==> src/rtl/seq_det_pkg.sv <==
// Shared types and default constants for the serial sequence detector.
package seq_det_pkg;

    typedef enum logic {
        FILL    = 1'b0,
        COMPARE = 1'b1
    } seq_det_state_t;

    localparam int unsigned DEF_PATTERN_W = 4;
    localparam logic [3:0]  DEF_PATTERN   = 4'b1011;
    localparam int unsigned DEF_CNT_W     = 8;

endpackage

==> src/rtl/seq_det_sat_counter.sv <==
// Saturating up-counter with synchronous active-high reset; holds at all-ones.
module seq_det_sat_counter #(
    parameter int unsigned W = 8
) (
    input  logic         clk,
    input  logic         rst,
    input  logic         inc,
    output logic [W-1:0] cnt
);

    always_ff @(posedge clk) begin
        if (rst) begin
            cnt <= '0;
        end else if (inc && (cnt != '1)) begin
            cnt <= cnt + 1'b1;
        end
    end

endmodule

==> src/rtl/serial_seq_detector.sv <==
// Serial MSB-first pattern detector with registered match pulse and saturating match count.
// Build option: define SEQ_DET_OVERLAP_EN for overlapping detection (default is non-overlapping).
module serial_seq_detector
    import seq_det_pkg::*;
#(
    parameter int unsigned           PATTERN_W = DEF_PATTERN_W,
    parameter logic [PATTERN_W-1:0]  PATTERN   = PATTERN_W'(DEF_PATTERN),
    parameter int unsigned           CNT_W     = DEF_CNT_W
) (
    input  logic             clk,
    input  logic             rst,
    input  logic             din_valid,
    input  logic             din,
    output logic             match,
    output logic [CNT_W-1:0] match_cnt,
    output logic             busy
);

    localparam int unsigned      FILL_W = $clog2(PATTERN_W);
    localparam logic [FILL_W-1:0] FULL  = FILL_W'(PATTERN_W - 1);

    seq_det_state_t       state, state_nx;
    logic [PATTERN_W-1:0] hist, hist_nx, window;
    logic [FILL_W-1:0]    fill_cnt, fill_nx;
    logic                 primed, hit;

    always_ff @(posedge clk) begin
        if (rst) begin
            state    <= FILL;
            hist     <= '0;
            fill_cnt <= '0;
            match    <= 1'b0;
        end else begin
            state    <= state_nx;
            hist     <= hist_nx;
            fill_cnt <= fill_nx;
            match    <= hit;
        end
    end

    always_comb begin
        window   = {hist[PATTERN_W-2:0], din};
        primed   = (fill_cnt == FULL);
        hit      = din_valid && primed && (window == PATTERN);
        state_nx = state;
        hist_nx  = hist;
        fill_nx  = fill_cnt;
        if (din_valid) begin
            hist_nx = window;
            if (!primed) begin
                fill_nx = fill_cnt + 1'b1;
            end
            case (state)
                FILL:    if (primed) state_nx = COMPARE;
                COMPARE: state_nx = COMPARE;
                default: state_nx = FILL;
            endcase
`ifdef SEQ_DET_OVERLAP_EN
`else
            // Non-overlapping: a match discards the window, history still shifts.
            if (hit) begin
                fill_nx  = '0;
                state_nx = FILL;
            end
`endif
        end
    end

    always_comb begin
        busy = (state == COMPARE);
    end

    seq_det_sat_counter #(
        .W (CNT_W)
    ) u_match_cnt (
        .clk (clk),
        .rst (rst),
        .inc (hit),
        .cnt (match_cnt)
    );

endmodule

==> config.mk <==
export PLATFORM = asap7
export DESIGN_NAME = serial_seq_detector
export DESIGN_NICKNAME = d
export VERILOG_FILES = /design/src/rtl/seq_det_pkg.sv /design/src/rtl/seq_det_sat_counter.sv /design/src/rtl/serial_seq_detector.sv
export SDC_FILE = /design/constraint.sdc
export NUM_CORES = 1
export LEC_CHECK = 0
export BUFFER_PORTS_ARGS = -buffer_cell BUFx2_ASAP7_75t_R
export CELL_PAD_IN_SITES_DETAIL_PLACEMENT = 1
export CELL_PAD_IN_SITES_GLOBAL_PLACEMENT = 1
export CORE_MARGIN = 2
export CORE_UTILIZATION = 35
export CORNER = WC
export CTS_CLUSTER_SIZE = 8
export DETAILED_ROUTE_END_ITERATION = 6
export GPL_TIMING_DRIVEN = 0
export PLACE_DENSITY = 0.69
export RECOVER_POWER = 50
export REMOVE_ABC_BUFFERS = 1
export SKIP_CTS_REPAIR_TIMING = 1
export SLEW_MARGIN = 20
export SYNTH_ARGS = -nofsm -noshare
export SYNTH_HDL_FRONTEND = slang
export SYNTH_SLANG_ARGS = --single-unit
==> constraint.sdc <==
# times in ps, capacitances in fF
create_clock -name clk -period 940 [get_ports clk]
set_clock_uncertainty 20 [all_clocks]
set_input_delay 141 -clock clk [delete_from_list [all_inputs] [get_ports clk]]
set_output_delay 141 -clock clk [all_outputs]
set_load 3 [all_outputs]
==> qor_table.md, run 1 <==
| Stage | Quantity | Value |
| --- | --- | --- |
| outcome | Result of the run | complete, no violations |
| floorplan | Placeable core region | 27.1 um^2 |
| finish | ANT cells | 0 |
| drt | DRC marker count from the first detailed-route iteration | 26 |
| worst setup path | Total buffers and inverters traversed by the critical path | 1 |
| floorplan | Area of the die | 87.8 um^2 |
| timing | TNS Setup | 0 ps |
| drt | Routed M4 length | 10 um |
| clock tree | Number of clock sinks | 15 |
| synthesis | Register bit total from synthesis | 15 |
| power and ir drop | Portion of total power attributed to the clock network | 38.9% |
| synthesis | Number of warning messages in the yosys log | 1 |
| worst hold path | Class of the tightest hold or removal check | flop to flop |
| floorplan | X dimension of the die | 9.37 um |
| place | Port Buffers | 13 |
| worst setup path | Crit-path slowest cell | OR5x1_ASAP7_75t_R |
| timing | Relative slew margins | 67.2% |
| power and ir drop | PnR Total Power | 28.2 uW |
| clock tree | Cts bufs inserted | 3 |
| worst setup path | Most used cell along the critical path | OR5x1_ASAP7_75t_R |
| timing | Slack of the critical path | 503 ps |
| timing | Max Slew Vio Count | 0 |
| power and ir drop | Reg power frac | 54.9% |
| drt | Routed wire per std cell | 1.37 um |
| global routing | Aggregate global routing overflow | 0 |
| power and ir drop | Static leakage | 145 nW |
| clock tree | Skew-Pair Late Insertion Delay | 64 ps |
| clock tree | Maximum level of the CTS H-tree | 1 |
| synthesis | Avg Cell Area, Syn | 0.123 um^2 |
| worst setup path | Critical Path End Type | flop |
| power and ir drop | Switching part of the total | 21.8% |
| finish | Seq. cell area | 4.37 um^2 |
| floorplan | Number of cell rows | 19 |
| synthesis | Most common cell in the synthesized netlist | INVx1_ASAP7_75t_R |
| global routing | Overall global routing resource usage | 2.76% |
| finish | Fraction of layout instances using a drive strength above 1 | 31.2% |
| clock tree | Clock tree from TritonCTS | built |
| drt | DRC violation count after routing | 0 |
| finish | Filler instances | 186 |
| clock tree | Clock slew at the register clock pins of the worst setup and hold paths | 44 ps |
| drt | Routed M3 length | 85 um |
| synthesis | Proportion of netlist area held by the largest area contributor | 43.4% |
| timing | Count of endpoints failing setup in the final report | 0 |
| synthesis | Most used DFF post-synth | DFFHQNx1_ASAP7_75t_R |
| timing | Final worst path period need | 437 ps |
| synthesis | Largest area contributor in the netlist | DFFHQNx1_ASAP7_75t_R |
| power and ir drop | Internal Dissipation | 21.9 uW |
| drt | Detailed-routing wirelength on M2 | 74 um |
| clock tree | Maximum number of buffers from clock root to sink | 2 |
| power and ir drop | Sw Pwr | 6.17 uW |
| power and ir drop | Power density relative to cell area | 2350 nW/um^2 |
| synthesis | Synth async-reset ratio | 0% |
| worst setup path | Maximum cell stage delay along the critical path | 99 ps |
| global routing | Largest net degree at the start of global routing | 10 |
| timing | Final hold violation count | 0 |
| synthesis | Ranking of synthesized cells by area | DFFHQNx1_ASAP7_75t_R (43%), INVx1_ASAP7_75t_R (8.2%), OR3x1_ASAP7_75t_R (6.1%) |
| timing | Period utilisation layout | 46.5% |
| floorplan | Vertical extent of the die | 9.37 um |
| global routing | Global-route wire length before repair | 308 um |
| place | Dpl hpwl | 142 um |
| finish | Area Overhead vs Synth | 19.2% |
| drt | Antenna-violating nets left | 0 |
| timing | Unrepaired setup endpoints after global routing | no |
| power and ir drop | Worst ir drop on vdd | 0.855 mV |
| place | Pre-CTS setup slack | 439 ps |
| synthesis | Number of distinct standard cells referenced by the synthesized netlist | 22 |
| finish | # nets final | 98 |
| worst setup path | Worst path arrival time | 459 ps |
| power and ir drop | Combinational group share of total power | 6.1% |
| worst setup path | Critical path class | flop to flop |
| worst setup path | Required time of the critical path | 962 ps |
| synthesis | Part of the Yosys area used for sequential elements | 43.4% |
| finish | Area of the multi-input gates | 4.29 um^2 |
| job | Max-capacitance violation count | 0 |
| synthesis | Post-synth top cells | INVx1_ASAP7_75t_R (19), DFFHQNx1_ASAP7_75t_R (15), OR3x1_ASAP7_75t_R (7) |
| timing | FMAX | 2290 MHz |
| drt | Total number of vias | 666 |
| drt | Vias per Instance | 5.08 |
| floorplan | Initial core utilization | 37.2% |
| worst setup path | Critical-path cell list | INVx2 > OR5x1 > OR5x1 > OR3x1 > AOI221x1 |
| synthesis | Post-synthesis instance area | 10.1 um^2 |
| synthesis | Synth Instances | 82 |
| worst setup path | Critical path's top delay family | simple AND/OR/NAND/NOR gates |
| drt | Routed Wire Length | 179 um |
| worst setup path | Biggest fanout along the worst timing path | 6 |
| worst setup path | Sort of element at the start of the critical path | flop |
| clock tree | Clock Tree Root | BUFx2_ASAP7_75t_R |
| timing | Worst Max-Slew Pin Slew | 105 ps |
| place | Final weighted congestion in routability-driven placement | 0.470 |
| global routing | Via count of the first global-routing pass | 691 |
| drt | First-pass iteration count of the detailed router | 2 |
| floorplan | Ports placed on the boundary | 14 |
-- worst register-to-register path: cells and delay by family, from the launching register on --
family / cells / stage delay [ps]
AOI/OAI and AO/OA: 1 / 24
DFF: 1 / 96
and+or+nand+nor: 3 / 255
buffers and inverters: 1 / 20
-- cells by family (layout without fill, tap and decap cells) --
group	Yosys count	count (layout)	synth area share (%)
AO/OA/AOI/OAI	13	13	15.8
XOR/XNOR	1	1	1.59
buffers and inverters	26	37	14.2
flip-flops	15	15	43.4
AND/OR/NAND/NOR	27	27	25.1
-- worst paths after layout --
| path | startpoint | endpoint | slack, ps | cells after the start |
|---|---|---|---|---|
| hold / removal | u_match_cnt.cnt[7] | u_match_cnt.cnt[7] | 67 | 1 |
| setup reg to reg | hist[1] | u_match_cnt.cnt[4] | 503 | 5 |
| setup / recovery | hist[1] | u_match_cnt.cnt[4] | 503 | 5 |
| hold reg to reg | u_match_cnt.cnt[7] | u_match_cnt.cnt[7] | 67 | 1 |
-- placed cells by master, fill, tap and decap left out, types with 2 or more instances in the layout --
cell and instances:
NOR2x1_ASAP7_75t_R 2, OR5x1_ASAP7_75t_R 2, BUFx2_ASAP7_75t_R 16, OR3x1_ASAP7_75t_R 7, NAND2x1_ASAP7_75t_R 6, AND3x1_ASAP7_75t_R 4, DFFHQNx1_ASAP7_75t_R 15, OAI21x1_ASAP7_75t_R 2
OR4x2_ASAP7_75t_R 2, OA211x2_ASAP7_75t_R 4, AOI21x1_ASAP7_75t_R 2, AND2x2_ASAP7_75t_R 2, AO21x1_ASAP7_75t_R 2, INVx1_ASAP7_75t_R 19
-- sequential cells by signal, indices dropped and copies added, names as in the netlist --
name             count
hist                 3
busy                 1
u_match_cnt.cnt      8
match                1
fill_cnt             2
-- power groups by stage --
stage / clock (mW) / sequential (mW) / combinational [mW]
after global placement: 0 / 0.0161 / 0.00171
final: 0.0110 / 0.0155 / 0.00173
after CTS: 0.0112 / 0.0155 / 0.00175
after detailed placement: 0 / 0.0161 / 0.00175
after floorplan: 0 / 0.0161 / 0.00117
after global routing: 0.0117 / 0.0155 / 0.00186
-- metrics by stage --
stage	utilization (%)	hold slack [ps]	cells	area, um^2
CTS	44.3	67.1	131	12.0
floorplan	-	60.2	76	9.55
global route	44.3	71.9	131	12.0
finish	44.3	66.8	131	12.0
global placement	42.7	63.8	127	11.6
detailed placement	42.7	67.4	127	11.6
-- routing by layer --
layer  GRT usage, %  vias up  share of wire, %
M6                0        0                 0
M5             1.69        0               4.5
M7                0        -                 0
M4             1.16       10               5.6
M3             5.22       19                47
M1                -      287                 -
M2             5.46      350                41
-- cell type report --
class	count	area share (%)
flip-flops and latches	15	36.4
multi-input cells	41	35.6
well taps	38	9.21
repair buffers	13	7.88
inverters	20	7.39
clock buffers	4	3.52
(Power assumes the default switching activity.)
==> run 2, diff against run 1 <==
--- a/config.mk
+++ b/config.mk
@@ -14,7 +14,7 @@
 export CTS_CLUSTER_SIZE = 8
 export DETAILED_ROUTE_END_ITERATION = 6
 export GPL_TIMING_DRIVEN = 0
-export PLACE_DENSITY = 0.69
+export PLACE_DENSITY = 0.71
 export RECOVER_POWER = 50
 export REMOVE_ABC_BUFFERS = 1
 export SKIP_CTS_REPAIR_TIMING = 1
==> constraint.sdc (replaced) <==
# times in ps, capacitances in fF
create_clock -name clk -period 400 [get_ports clk]
set_clock_uncertainty 20 [all_clocks]
set_input_delay 60 -clock clk [delete_from_list [all_inputs] [get_ports clk]]
set_output_delay 60 -clock clk [all_outputs]
set_load 3 [all_outputs]
==> run 2 against run 1 <==
Effect of this change:
- the run now ends with negative hold slack, negative setup slack unresolved
- final cell count up 8.4%
- die area unchanged
- sequential power up 130%
- routed wire length up 0.56%
- first-iteration DRC count down 58%
- clock power up 72%
- maximum frequency up 5.6%
- count of clock-buffer cells in the layout unchanged
- register-to-register slack worse by 520 ps
- flip-flop and latch count unchanged
==> qor_table.md, run 2 (synthesis results as in run 1) <==
| Stage | Quantity | Value | Change |
| --- | --- | --- | --- |
| outcome | Result of the run | finished, violations left |  |
| outcome | Violated checks | negative hold slack, negative setup slack |  |
| drt | DRC violation count after routing | 0 | unchanged |
| place | Placed cell areas | 11.6 um^2 | unchanged |
| timing | Period utilisation layout | 103% | +57 points |
| drt | Total number of vias | 710 | +6.6% |
| finish | Post-route cell area | 12.8 um^2 | +6.1% |
| place | Pre-CTS setup slack | -32.7 ps | -472 ps |
| place | Port Buffers | 13 | unchanged |
| clock tree | Maximum number of buffers from clock root to sink | 2 | unchanged |
| power and ir drop | Power density relative to cell area | 4690 nW/um^2 | +100% |
| timing | Hold Worst Slack | -1.03 ps | -67.8 ps |
| drt | Vias per Instance | 5.00 | -1.7% |
| drt | Routed Wire Length | 180 um | +0.56% |
| clock tree | Number of clock sinks | 15 | unchanged |
| finish | Leading cell types in the layout, fill and taps excluded | BUFx2_ASAP7_75t_R (28), INVx1_ASAP7_75t_R (19), DFFHQNx1_ASAP7_75t_R (15) |  |
| finish | ANT cells | 0 | unchanged |
| timing | Unrepaired setup endpoints after global routing | yes |  |
| floorplan | Placeable core region | 27.1 um^2 | unchanged |
| worst setup path | Worst path arrival time | 435 ps | -25 ps |
| floorplan | Number of cell rows | 19 | unchanged |
| drt | Routed M4 length | 15 um | +50% |
| floorplan | X dimension of the die | 9.37 um | unchanged |
| power and ir drop | Static leakage | 158 nW | +8.7% |
| drt | Routed wire per std cell | 1.27 um | -7.2% |
| floorplan | Vertical extent of the die | 9.37 um | unchanged |
| finish | Top flop regs | u_match_cnt.cnt: 8 flops, hist: 3 flops, fill_cnt: 2 flops |  |
| floorplan | Ports placed on the boundary | 14 | unchanged |
| finish | Fraction of layout instances using a drive strength above 1 | 39.4% | +8.2 points |
| clock tree | Clock slew at the register clock pins of the worst setup and hold paths | 42 ps | -2 ps |
| drt | Antenna-violating nets left | 0 | unchanged |
| finish | Utilization after layout | 47.0% | +2.7 points |
| floorplan | Initial core utilization | 37.2% | unchanged |
| finish | Area Overhead vs Synth | 26.4% |  |
| worst setup path | Biggest fanout along the worst timing path | 4 | -2 |
| global routing | Overall global routing resource usage | 2.47% | -0.29 points |
| clock tree | Cts bufs inserted | 3 | unchanged |
| finish | Flip-flop count of the largest register, all copies and words added | 8 | unchanged |
| drt | Routed M3 length | 79 um | -7.1% |
| clock tree | Maximum level of the CTS H-tree | 1 | unchanged |
| power and ir drop | PnR Total Power | 59.9 uW | +110% |
| job | Max-capacitance violation count | 0 | unchanged |
| global routing | Global-route wire length before repair | 283 um | -8.1% |
| finish | # nets final | 109 | +11% |
| timing | FMAX | 2420 MHz | +5.6% |
| timing | Final worst path period need | 414 ps | -23.3 ps |
| drt | First-pass iteration count of the detailed router | 2 | unchanged |
| finish | Number of non-filler instances in the completed layout | 142 | +8.4% |
| worst hold path | Class of the tightest hold or removal check | primary input to flop |  |
| worst setup path | Register-to-register setup slack | -14 ps | -517 ps |
| timing | Final hold violation count | 1 | +1 |
| worst setup path | Critical Path End Type | flop |  |
| global routing | Largest net degree at the start of global routing | 10 | unchanged |
| finish | Register ranked first by flip-flop count | u_match_cnt.cnt |  |
| global routing | Via count of the first global-routing pass | 631 | -8.7% |
| drt | Detailed-routing wirelength on M2 | 76 um | +2.7% |
| floorplan | Area of the die | 87.8 um^2 | unchanged |
| clock tree | Clock Tree Root | BUFx2_ASAP7_75t_R |  |
| worst setup path | Sort of element at the start of the critical path | flop |  |
| worst setup path | Required time of the critical path | 421 ps | -541 ps |
| timing | Relative slew margins | 66.9% | -0.34 points |
| power and ir drop | Worst ir drop on vdd | 1.82 mV | +110% |
| place | Final weighted congestion in routability-driven placement | 0.484 | +3.0% |
| place | Dpl hpwl | 135 um | -4.8% |
| timing | Slack of the critical path | -13.8 ps | -517 ps |
| timing | Max Slew Vio Count | 0 | unchanged |
| global routing | Aggregate global routing overflow | 0 | unchanged |
| timing | Worst Max-Slew Pin Slew | 106 ps | +1.09 ps |
| place | Placed insts | 127 | unchanged |
| worst setup path | Critical path class | flop to flop |  |
| drt | DRC marker count from the first detailed-route iteration | 11 | -58% |
| finish | Commonest non-fill, non-tap cell in the layout | BUFx2_ASAP7_75t_R |  |
| clock tree | Clock tree from TritonCTS | built |  |
| clock tree | Skew-Pair Late Insertion Delay | 63 ps | about the same |
| timing | TNS Setup | -26.3 ps | -26.3 ps |
| timing | Count of endpoints failing setup in the final report | 5 | +5 |
==> run 2: changes by cell type in the layout (fill, tap and decap cells not counted), sizes merged <==
| cell | previous run | this run |
|---|---|---|
| BUF | 17 | 28 |
==> run 2: per-layer routing <==
layer | vias to the layer above | GRT usage (%) | part of all wire [%]
M2 | 370 | 5.01 | 42
M1 | 309 | - | -
M5 | 0 | 0.983 | 5.0
M4 | 11 | 1.62 | 8.3
M3 | 20 | 4.53 | 44
M6 | 0 | 0 | 0
M7 | - | 0 | 0
==> run 2: cell type report <==
cell class / count / area, um^2
multi-input cells: 41 / 4.34
repair buffers: 24 / 1.75
clock buffers: 4 / 0.292
inverters: 20 / 0.889
flip-flops and latches: 15 / 4.37
fillers: 193 / 14.4
well taps: 38 / 1.11
==> run 2: critical path, stage by stage, from the launching register on <==
cell and delay, ps:
DFFHQNx1_ASAP7_75t_R 98, OR5x1_ASAP7_75t_R 91, OR5x1_ASAP7_75t_R 98, OR3x1_ASAP7_75t_R 59, AOI221x1_ASAP7_75t_R 25
==> run 2: path summary, 6_finish.rpt <==
path | startpoint | end | depth (start not counted)
min reg2reg | u_match_cnt.cnt[7] | u_match_cnt.cnt[7] | 1
max | fill_cnt[1] | u_match_cnt.cnt[4] | 4
max reg2reg | fill_cnt[1] | u_match_cnt.cnt[4] | 4
min | rst | u_match_cnt.cnt[7] | 2
==> run 2: where the power goes <==
group	leakage (nW)	switching, mW	internal [mW]
clock	3.77	0.0110	0.00790
sequential	39.1	0.000544	0.0357
combinational	115	0.00244	0.00215
total	158	0.0140	0.0457
==> run 3, diff against run 2 <==
--- a/config.mk
+++ b/config.mk
@@ -11,6 +11,7 @@
 export CORE_MARGIN = 2
 export CORE_UTILIZATION = 35
 export CORNER = WC
+export CTS_BUF_LIST = BUFx8_ASAP7_75t_R BUFx16f_ASAP7_75t_R
 export CTS_CLUSTER_SIZE = 8
 export DETAILED_ROUTE_END_ITERATION = 6
 export GPL_TIMING_DRIVEN = 0
==> run 3 against run 2 <==
Effect of this change:
- the flow finishes with violations (negative setup slack)
- total power grew 23%
- hold slack improved by 8.9 ps
- worst setup slack better by 0.98 ps
- die area did not move
- maximum frequency grew 0.24%
- combinational power about the same
- final cell count rose by 2.1%
- routed wire length rose by 9.4%
- sequential share of layout area decreased by 1.2 points
- via count grew 2.7%
- largest power group unchanged
==> qor_table.md, run 3 (synthesis results as in run 1) <==
| Stage | Quantity | Value | Change |
| --- | --- | --- | --- |
| outcome | Result of the run | finished, violations left |  |
| outcome | Violated checks | negative setup slack |  |
| floorplan | Vertical extent of the die | 9.37 um | unchanged |
| worst setup path | Biggest fanout along the worst timing path | 4 | unchanged |
| drt | Antenna-violating nets left | 0 | unchanged |
| finish | Register ranked first by flip-flop count | u_match_cnt.cnt |  |
| clock tree | Maximum number of buffers from clock root to sink | 2 | unchanged |
| worst setup path | Critical-path cell list | OR5x1 > OR5x1 > BUFx3 > OAI21x1 > AND3x1 |  |
| worst setup path | Critical path class | flop to flop |  |
| timing | Unrepaired setup endpoints after global routing | yes |  |
| worst hold path | Worst hold path startpoint | rst |  |
| timing | Final hold violation count | 0 | -1 |
| place | Pre-CTS setup slack | -32.7 ps | unchanged |
| worst setup path | Critical Path End Type | flop |  |
| floorplan | Placeable core region | 27.1 um^2 | unchanged |
| floorplan | Initial core utilization | 37.2% | unchanged |
| finish | Commonest non-fill, non-tap cell in the layout | BUFx2_ASAP7_75t_R |  |
| clock tree | Clock Tree Root | BUFx8_ASAP7_75t_R |  |
| clock tree | Skew-Pair Late Insertion Delay | 61 ps | -2 ps |
| timing | Period utilisation layout | 103% | -0.25 points |
| global routing | Via count of the first global-routing pass | 646 | +2.4% |
| timing | Slack of the critical path | -12.8 ps | +0.982 ps |
| finish | # nets final | 112 | +2.8% |
| clock tree | Clock slew at the register clock pins of the worst setup and hold paths | 20 ps | -22 ps |
| worst hold path | Class of the tightest hold or removal check | primary input to flop |  |
| finish | Top flop regs | u_match_cnt.cnt: 8 flops, hist: 3 flops, fill_cnt: 2 flops |  |
| place | Port Buffers | 13 | unchanged |
| worst setup path | Crit-path slowest cell | OR5x1_ASAP7_75t_R |  |
| worst setup path | Register-to-register setup slack | -13 ps | about the same |
| floorplan | Area of the die | 87.8 um^2 | unchanged |
| worst hold path | Hold Path End | u_match_cnt.cnt[7] |  |
| finish | Area Overhead vs Synth | 30.9% |  |
| place | Dpl hpwl | 135 um | unchanged |
| worst setup path | Required time of the critical path | 422 ps | +2 ps |
| worst setup path | Most used cell along the critical path | OR5x1_ASAP7_75t_R |  |
| timing | TNS Setup | -19.4 ps | +6.89 ps |
| drt | Vias per Instance | 5.03 | +0.55% |
| timing | Worst Max-Slew Pin Slew | 105 ps | -1.12 ps |
| drt | DRC marker count from the first detailed-route iteration | 7 | -4 |
| floorplan | X dimension of the die | 9.37 um | unchanged |
| job | Max-capacitance violation count | 0 | unchanged |
| global routing | Overall global routing resource usage | 2.59% | +0.12 points |
| clock tree | Clock tree from TritonCTS | built |  |
| power and ir drop | Power density relative to cell area | 5570 nW/um^2 | +19% |
| drt | Routed Wire Length | 197 um | +9.4% |
| timing | Max Slew Vio Count | 0 | unchanged |
| clock tree | Cts bufs inserted | 3 | unchanged |
| worst hold path | Hold-critical path depth | 2 | unchanged |
| timing | FMAX | 2420 MHz | +0.24% |
| drt | Total number of vias | 729 | +2.7% |
| floorplan | Ports placed on the boundary | 14 | unchanged |
| finish | Flip-flop count of the largest register, all copies and words added | 8 | unchanged |
| floorplan | Number of cell rows | 19 | unchanged |
| clock tree | Maximum level of the CTS H-tree | 1 | unchanged |
| global routing | Largest net degree at the start of global routing | 10 | unchanged |
| finish | Leading cell types in the layout, fill and taps excluded | BUFx2_ASAP7_75t_R (26), INVx1_ASAP7_75t_R (20), DFFHQNx1_ASAP7_75t_R (15) |  |
| global routing | Aggregate global routing overflow | 0 | unchanged |
| worst setup path | Capture instance of the worst register-to-register path | u_match_cnt.cnt[3] |  |
| power and ir drop | Worst ir drop on vdd | 2.31 mV | +27% |
| finish | Filler instances | 199 | +3.1% |
| drt | DRC violation count after routing | 0 | unchanged |
| place | Final weighted congestion in routability-driven placement | 0.484 | unchanged |
| timing | Final worst path period need | 413 ps | -0.982 ps |
| drt | First-pass iteration count of the detailed router | 2 | unchanged |
| finish | ANT cells | 0 | unchanged |
| clock tree | Number of clock sinks | 15 | unchanged |
| global routing | Global-route wire length before repair | 289 um | +2.1% |
| worst setup path | Startpoint of the most critical register-to-register path | fill_cnt[1] |  |
| power and ir drop | Static leakage | 169 nW | +7.1% |
| timing | Relative slew margins | 67.2% | +0.35 points |
| worst setup path | Worst path arrival time | 435 ps | about the same |
| finish | Fraction of layout instances using a drive strength above 1 | 39.3% | -0.17 points |
| timing | Count of endpoints failing setup in the final report | 3 | -2 |
| drt | Routed wire per std cell | 1.36 um | +7.2% |
| power and ir drop | PnR Total Power | 73.6 uW | +23% |
| worst setup path | R2R cell count | 5 | +1 |
| worst setup path | Sort of element at the start of the critical path | flop |  |
| worst setup path | Maximum cell stage delay along the critical path | 97 ps | about the same |
[run 3: cell types whose count changed in the layout (fill, tap and decap cells not counted)]
cell / delta
BUFx3_ASAP7_75t_R: +1
INVx1_ASAP7_75t_R: +1
BUFx8_ASAP7_75t_R: +3
BUFx2_ASAP7_75t_R: -2
NOR2x1_ASAP7_75t_R: +1
NOR2x2_ASAP7_75t_R: -1
[run 3: how the worst max path moves through the flow]
stage,start,to,slack (ps),cells after the start
after floorplan,hist[1],u_match_cnt.cnt[4],-12,5
after global placement,hist[1],u_match_cnt.cnt[4],-30,5
after detailed placement,hist[1],u_match_cnt.cnt[4],-33,5
after CTS,hist[1],u_match_cnt.cnt[4],-36,5
after global routing,fill_cnt[1],u_match_cnt.cnt[3],-19,5
final,fill_cnt[1],u_match_cnt.cnt[3],-13,5
[run 3: worst max-delay path, delay by kind of cell, from the launching register on]
family / cells / cell delay, ps
AND/OR/NAND/NOR: 3 / 226
AO/OA/AOI/OAI: 1 / 16
buffers and inverters: 1 / 39
flip-flops: 1 / 91
[run 3: power by group]
part           total, mW  internal (mW)  switching (mW)  leakage [nW]
registers         0.0367         0.0361        0.000559          39.1
clock network     0.0322         0.0203          0.0119          10.3
logic            0.00473        0.00215         0.00247           119
[run 3: layout make-up]
| cell class | count | area [um^2] | area share, % |
|---|---|---|---|
| Clock buffer | 3 | 0.525 | 3.97 |
| Sequential cell | 15 | 4.37 | 33.1 |
| Clock inverter | 1 | 0.0437 | 0.331 |
| Inverter | 20 | 0.889 | 6.73 |
| Tap cell | 38 | 1.11 | 8.39 |
| Multi-Input combinational cell | 41 | 4.29 | 32.5 |
| Timing Repair Buffer | 27 | 1.98 | 15.0 |
[run 3: per-layer routing]
| layer | global-route usage, % | vias up | share of wire (%) | wire length, um |
|---|---|---|---|---|
| M7 | 0 | - | 0 | 0 |
| M6 | 0 | 0 | 0 | 0 |
| M5 | 1.26 | 0 | 4.1 | 8 |
| M4 | 1.90 | 12 | 7.6 | 15 |
| M3 | 4.67 | 23 | 47 | 92 |
| M2 | 4.97 | 379 | 41 | 81 |
| M1 | - | 315 | - | - |
[run 3: per-stage QoR]
stage	hold slack, ps	std cells	utilization (%)	area (um^2)
floorplan	31.3	76	-	9.55
global placement	63.8	127	42.7	11.6
detailed placement	67.9	127	42.7	11.6
CTS	8.04	131	44.8	12.2
global route	9.89	145	48.7	13.2
finish	7.83	145	48.7	13.2
